$ cat config.mk
export PLATFORM = ihp-sg13g2
export DESIGN_NAME = dispatch_queue
export DESIGN_NICKNAME = d
export VERILOG_FILES = /design/src/rtl/dispatch_queue_pkg.sv /design/src/rtl/dispatch_queue_compact.sv /design/src/rtl/dispatch_queue.sv
export SDC_FILE = /design/constraint.sdc
export NUM_CORES = 2
export LEC_CHECK = 0
export ABC_AREA = 1
export BUFFER_PORTS_ARGS = -buffer_cell sg13g2_buf_2
export CORE_MARGIN = 25
export CORE_UTILIZATION = 55
export DETAILED_ROUTE_END_ITERATION = 10
export PLACE_DENSITY = 0.83
export SLEW_MARGIN = 10
export SYNTH_ARGS = -nofsm -noshare
export SYNTH_HDL_FRONTEND = slang
export SYNTH_HIERARCHICAL = 1
export SYNTH_SLANG_ARGS = --single-unit
$ cat constraint.sdc
create_clock -name clock -period 2.6 [get_ports clock]
set_input_delay 0.13 -clock clock [delete_from_list [all_inputs] [get_ports clock]]
set_output_delay 0.13 -clock clock [all_outputs]
set_load 0.1 [all_outputs]
$ cat src/rtl/dispatch_queue_pkg.sv
// Shared types for the ID-stage dispatch queue: decoded-instruction payload
// (ID_DQ_ENTRY), functional-unit / operand-select encodings and default sizing.
// Latency: n/a (types only). Backpressure: n/a.
package dispatch_queue_pkg;

  localparam int unsigned DQ_WIDTH = 2;  // default lanes per cycle
  localparam int unsigned DQ_DEPTH = 8;  // default queue entries

  typedef enum logic [2:0] {
    FU_ALU    = 3'd0,
    FU_MULT   = 3'd1,
    FU_LOAD   = 3'd2,
    FU_STORE  = 3'd3,
    FU_BRANCH = 3'd4,
    FU_NONE   = 3'd7
  } fu_t;

  typedef enum logic [1:0] {
    OPA_IS_RS1  = 2'd0,
    OPA_IS_NPC  = 2'd1,
    OPA_IS_PC   = 2'd2,
    OPA_IS_ZERO = 2'd3
  } opa_sel_t;

  typedef enum logic [1:0] {
    OPB_IS_RS2   = 2'd0,
    OPB_IS_I_IMM = 2'd1,
    OPB_IS_S_IMM = 2'd2,
    OPB_IS_B_IMM = 2'd3
  } opb_sel_t;

  typedef struct packed {
    logic [31:0] inst;
    logic [31:0] pc;
    logic [31:0] npc;
    fu_t         fu;
    logic [4:0]  func;
    opa_sel_t    opa_select;
    opb_sel_t    opb_select;
    logic        cond_branch;
    logic        uncond_branch;
    logic [4:0]  dest_arn;
    logic [4:0]  op1_arn;
    logic [4:0]  op2_arn;
    logic        predict_taken;
    logic [31:0] predict_target;
    logic        illegal;
    logic        halt;
  } ID_DQ_ENTRY;

endpackage

$ cat src/rtl/dispatch_queue_compact.sv
// N-lane compactor: turns a sparse valid mask into dense write offsets
// (offset[i] = number of valid lanes below lane i) plus the total popcount.
// Latency: purely combinational. Backpressure: none; the caller gates the write.
// Ports: in_valid_i (N lane mask) -> offset_o (per-lane slot offset), popcount_o.
module dispatch_queue_compact #(
  parameter int unsigned N   = 2,
  parameter int unsigned NCW = $clog2(N + 1)
) (
  input  logic [N-1:0]          in_valid_i,
  output logic [N-1:0][NCW-1:0] offset_o,
  output logic [NCW-1:0]        popcount_o
);

  logic [NCW-1:0] acc;

  // Running prefix count: each lane's offset is the number of older valid lanes.
  always_comb begin
    acc      = '0;
    offset_o = '0;
    for (int i = 0; i < int'(N); i++) begin
      offset_o[i] = acc;
      acc         = acc + NCW'(in_valid_i[i]);
    end
    popcount_o = acc;
  end

endmodule

$ cat src/rtl/dispatch_queue.sv
// Circular N-wide instruction buffer between decode and the out-of-order core.
// Latency: entry written at edge t is visible on out_* after edge t (no bypass).
// Backpressure: in_ready drops when fewer than N slots are free; requests
// presented while in_ready=0 are dropped and must be held upstream.
// Ports: clock/reset (async active-high); squash, structural_hazard from core;
// in_valid/in_entries/in_ready enqueue side; out_valid/out_entries/count dispatch side.
module dispatch_queue
  import dispatch_queue_pkg::*;
#(
  parameter int unsigned N     = DQ_WIDTH,
  parameter int unsigned DEPTH = DQ_DEPTH
) (
  input  logic                          clock,
  input  logic                          reset,
  input  logic                          squash,
  input  logic                          structural_hazard,
  input  logic [N-1:0]                  in_valid,
  input  ID_DQ_ENTRY [N-1:0]            in_entries,
  output logic                          in_ready,
  output logic [N-1:0]                  out_valid,
  output ID_DQ_ENTRY [N-1:0]            out_entries,
  output logic [$clog2(DEPTH+1)-1:0]    count
);

  localparam int unsigned PW  = $clog2(DEPTH);
  localparam int unsigned CW  = $clog2(DEPTH + 1);
  localparam int unsigned NCW = $clog2(N + 1);

  // Ready means at least N free slots; equivalent to count <= DEPTH-N.
  localparam logic [CW-1:0] READY_MAX = CW'(DEPTH - N);
  localparam logic [CW-1:0] N_CNT     = CW'(N);

  logic [PW-1:0]  head_q, head_d;
  logic [PW-1:0]  tail_q, tail_d;
  logic [CW-1:0]  count_q, count_d;
  ID_DQ_ENTRY     entry_q [DEPTH];

  logic [N-1:0][NCW-1:0] wr_off;
  logic [NCW-1:0]        enq_num;
  logic [CW-1:0]         deq_num;
  logic                  enq_fire;
  logic                  deq_fire;

  dispatch_queue_compact #(.N(N), .NCW(NCW)) u_compact (
    .in_valid_i (in_valid),
    .offset_o   (wr_off),
    .popcount_o (enq_num)
  );

  // Ready looks only at the registered count, never at hazard/squash.
  assign in_ready = (count_q <= READY_MAX);
  assign enq_fire = in_ready && !squash;
  assign deq_fire = !structural_hazard && !squash;
  assign deq_num  = (count_q >= N_CNT) ? N_CNT : count_q;
  assign count    = count_q;

  always_comb begin
    out_valid   = '0;
    out_entries = '0;
    for (int i = 0; i < int'(N); i++) begin
      out_valid[i]   = (count_q > CW'(i)) && !squash;
      // Pointer arithmetic wraps naturally because DEPTH is a power of two.
      out_entries[i] = entry_q[head_q + PW'(i)];
    end
  end

  always_comb begin
    head_d  = head_q;
    tail_d  = tail_q;
    count_d = count_q;
    if (squash) begin
      head_d  = '0;
      tail_d  = '0;
      count_d = '0;
    end else begin
      if (enq_fire) tail_d = tail_q + PW'(enq_num);
      if (deq_fire) head_d = head_q + PW'(deq_num);
      count_d = count_q
              + (enq_fire ? CW'(enq_num) : '0)
              - (deq_fire ? deq_num : '0);
    end
  end

  always_ff @(posedge clock or posedge reset) begin
    if (reset) begin
      head_q  <= '0;
      tail_q  <= '0;
      count_q <= '0;
    end else begin
      head_q  <= head_d;
      tail_q  <= tail_d;
      count_q <= count_d;
    end
  end

  // Payload storage needs no reset; occupancy alone qualifies it.
  always_ff @(posedge clock) begin
    if (enq_fire) begin
      for (int i = 0; i < int'(N); i++) begin
        if (in_valid[i]) entry_q[tail_q + PW'(wr_off[i])] <= in_entries[i];
      end
    end
  end

  a_count_bound: assert property (@(posedge clock) disable iff (reset)
    count_q <= CW'(DEPTH));
  a_out_contig: assert property (@(posedge clock) disable iff (reset)
    ((out_valid & (out_valid + N'(1))) == '0));
  a_ptr_count: assert property (@(posedge clock) disable iff (reset)
    (PW'(tail_q - head_q) == count_q[PW-1:0]));

endmodule

==> summary.md <==
| Metric | Value |
|---|---|
| Status | `complete, but fails checks` |
| Failing checks | `fanout limit` |
| First-pass GRT wire length | `692000 µm` |
| Crit-path cells | `dlygate4sd3_1, buf_2, buf_1, nor3_2, and3_1, nand2_2, buf_2, buf_1, buf_1, o21ai_1, o21ai_1, dlygate4sd3_1, nand2_2` |
| H-tree depth | `5` |
| Max-slew headroom | `82.8%` |
| Synth unique cells | `34` |
| Setup ws final | `around 77 ps` |
| Vias in the first global route | `around 85000` |
| Initial antenna violation count | `3` |
| Cell family with most CP delay | `buffers and inverters` |
| Die width | `about 600 µm` |
| RSZ-0062 raised after global routing | `yes` |
| Clock latency on the worst-skew pair | `450 ps` |
| Worst path slowest cell | `dlygate4sd3_1` |
| Hold Fails Final Rpt | `0` |
| Worst Tran Pin Value | `about 430 ps` |
| Clk pin slew, worst setup/hold paths | `30 ps` |
| Synth Warn # | `4` |
| GRT Util Overall | `roughly 16%` |
| Fin util | `between 60% and 70%` |
| Final period util | `a little over nine tenths` |
| CP Launch Type | `primary input` |
| Worst VDD drop | `roughly 43000 µV` |
| Most used cell along the critical path | `buf_1` |
| Worst setup path category | `in -> reg` |
| Reg area | `roughly 63000 µm²` |
| First DRT Iteration DRCs | `approximately 11000` |
| Number of setup violations in the final report | `0` |
| Pins over their fanout limit | `1` |
| Cell count after synthesis | `approximately 10000` |
| Slowest stage delay, CP | `roughly 410 ps` |
| Most used DFF post-synth | `dfrbpq_1` |
| Gr ovfl total | `0` |
| LEAKAGE | `between 8 and 9 µW` |
| Fmax | `0.396 GHz` |
| Die Footprint | `360000 µm²` |
| Post-route ant nets | `0` |
| Io pins | `~650` |
| Number of port buffers | `between 600 and 700` |
| TritonCTS clock tree | `done` |
| Pins Over Slew Limit | `0` |
| WP buf/inv | `7` |
| Crit Path Max Fanout | `8` |
| Setup WS pre-CTS | `between 30 and 40 ps` |
| Kind of end point of the critical path | `flop` |
| Power per Cell Area | `between 600 and 700 nW/µm²` |
| # Taps | `0` |
| Area contributors post-synth | `dfrbpq_1, o21ai_1, nand2_2` |
| Count leader, synth | `o21ai_1` |
| Mean number of vias per cell | `~7.1` |
| # fillers | `13716` |
| Synth cell count leaders | `o21ai_1, nand2_2, dfrbpq_1` |
| Site Rows | `between 100 and 150` |
| Initial core utilization | `a little under three fifths` |
| R2R Path Start | `count[0]` |
| Routability cong. | `0.569` |
| Clock Skews | `around 16 ps` |
| Worst Hold Margin | `approximately 150 ps` |
| Synth top area share | `a little under two fifths` |
| Via count | `92979` |
| Avg Cell Area, Syn | `approximately 16 µm²` |
| Worst Setup SP | `squash` |
| Core area | `roughly 300000 µm²` |
| Hpwl dp | `360000 µm` |
| CP required | `a little under 3000 ps` |
| Proportion of layout cells with a drive suffix above 1 | `a little over a quarter` |
| Post-layout min period | `between 2000 and 3000 ps` |
| Final nets | `around 14000` |
| Total Power | `121000 µW` |
| DR pass1 iterations | `5` |
| DRC violations left | `0` |
| Total Wirelength | `around 480000 µm` |
| Arr. time, crit path | `2850 ps` |
| WL/cell | `between 30 and 40 µm` |
| Maxcap violations | `0` |
| N_diodes | `0` |
| Clock Sinks | `around 1300` |
| Largest net degree at the start of global routing | `17` |
| Post-synthesis sequential element count | `around 1300` |
| Post-synthesis sequential area ratio | `a little under two fifths` |
| Area leader, netlist | `dfrbpq_1` |
| Worst min path class | `in -> reg` |
| Clock root cell | `buf_16` |
| TritonCTS Buffers | `approximately 210` |
| Synth Cell Area | `~170000 µm²` |
| Max clock buf depth | `4` |
| Worst hold start | `in_entries[62]` |
| Die Ht | `between 500 and 600 µm` |
| Multi-input logic area | `74600 µm²` |
| Final setup TNS | `0 ps` |
| Area growth syn-to-layout | `17.6%` |
==> flip-flops by register name, indices dropped and copies added (netlist names) <==
signal / flops
tail_q: 3
entry_q: 1280
count: 4
head_q: 3
==> through the flow <==
stage                     cell area (µm²)  std cells
after detailed placement           178000      12533
after global routing               195000      13188
after global placement             178000      12533
final                              195000      13188
after floorplan                    175000      11511
after CTS                          195000      13164
==> layer usage <==
metal / wire length, µm / up-vias / share of wire, % / global-route usage [%]
Metal5: 3650 / - / 0.76 / 0.166
Metal4: 63500 / 382 / 13 / 2.76
Metal3: 202000 / 8449 / 42 / 25.1
Metal2: 210000 / 42855 / 44 / 39.2
Metal1: - / 41293 / - / -
==> worst paths after layout <==
path / slack, ps / depth (start not counted) / to
worst max-delay path: 80 / 13 / entry_q[5][150]
worst min-delay path: 150 / 5 / entry_q[0][62]
worst max register to register: 130 / 12 / entry_q[5][150]
worst min register to register: 290 / 2 / entry_q[7][119]
max in group asynchronous: 1880 / 4 / head_q[1]
min in group asynchronous: 410 / 3 / tail_q[0]
==> placed cells by master, fill, tap and decap left out, drive strengths merged <==
cell type | Yosys | layout
xnor2 | 7 | 7
dfrbpq | 1290 | 1290
a22oi | 722 | 722
buf | 1156 | 2418
a221oi | 390 | 390
a21o | 56 | 56
nand4 | 47 | 47
nor3 | 8 | 8
nand2b | 3 | 3
nor2 | 124 | 124
xor2 | 4 | 4
and3 | 81 | 81
nand3 | 58 | 58
tiehi | 1 | 1280
tielo | 1 | 3
and2 | 95 | 95
nor2b | 89 | 89
inv | 269 | 269
a21oi | 245 | 245
nand2 | 2933 | 2933
dlygate4sd3 | 0 | 415
or2 | 19 | 19
o21ai | 2632 | 2632
==> power by group <==
| part | total (µW) | switching, µW | internal (µW) |
|---|---|---|---|
| Sequential | 47100 | 7050 | 40100 |
| Combinational | 55100 | 30600 | 24500 |
| Clock | 18400 | 6430 | 12000 |
==> final cells by class <==
cell class,instances,area share (%)
clock buffers,214,4.97
inverters,269,0.876
tie cells,1283,4.77
flip-flops and latches,1290,32.3
multi-input cells,7513,38.2
repair buffers,2619,18.9
==> tightest hold or removal path, cell delays in order <==
cell     delay (ps)
buf_2            60
inv_1           170
o21ai_1         110
o21ai_1          40
nand2_1          40
==> timing repair <==
action	CTS	global route
endpoints found under the setup margin	224	243
pin swaps	8	23
hold buffers	415	0
gates resized for setup	32	79
hold endpoints to repair	1293	0
setup buffers	2	24
==> cells by family after synthesis <==
group                     synth area share (%)
DFF                                       38.0
other                                  0.00874
and+or+nand+nor                           20.5
buffers and inverters                     17.1
AOI/OAI and AO/OA                         24.3
xor gates and xnor gates                0.0961
Note: power is estimated with default switching activity, not from simulation.
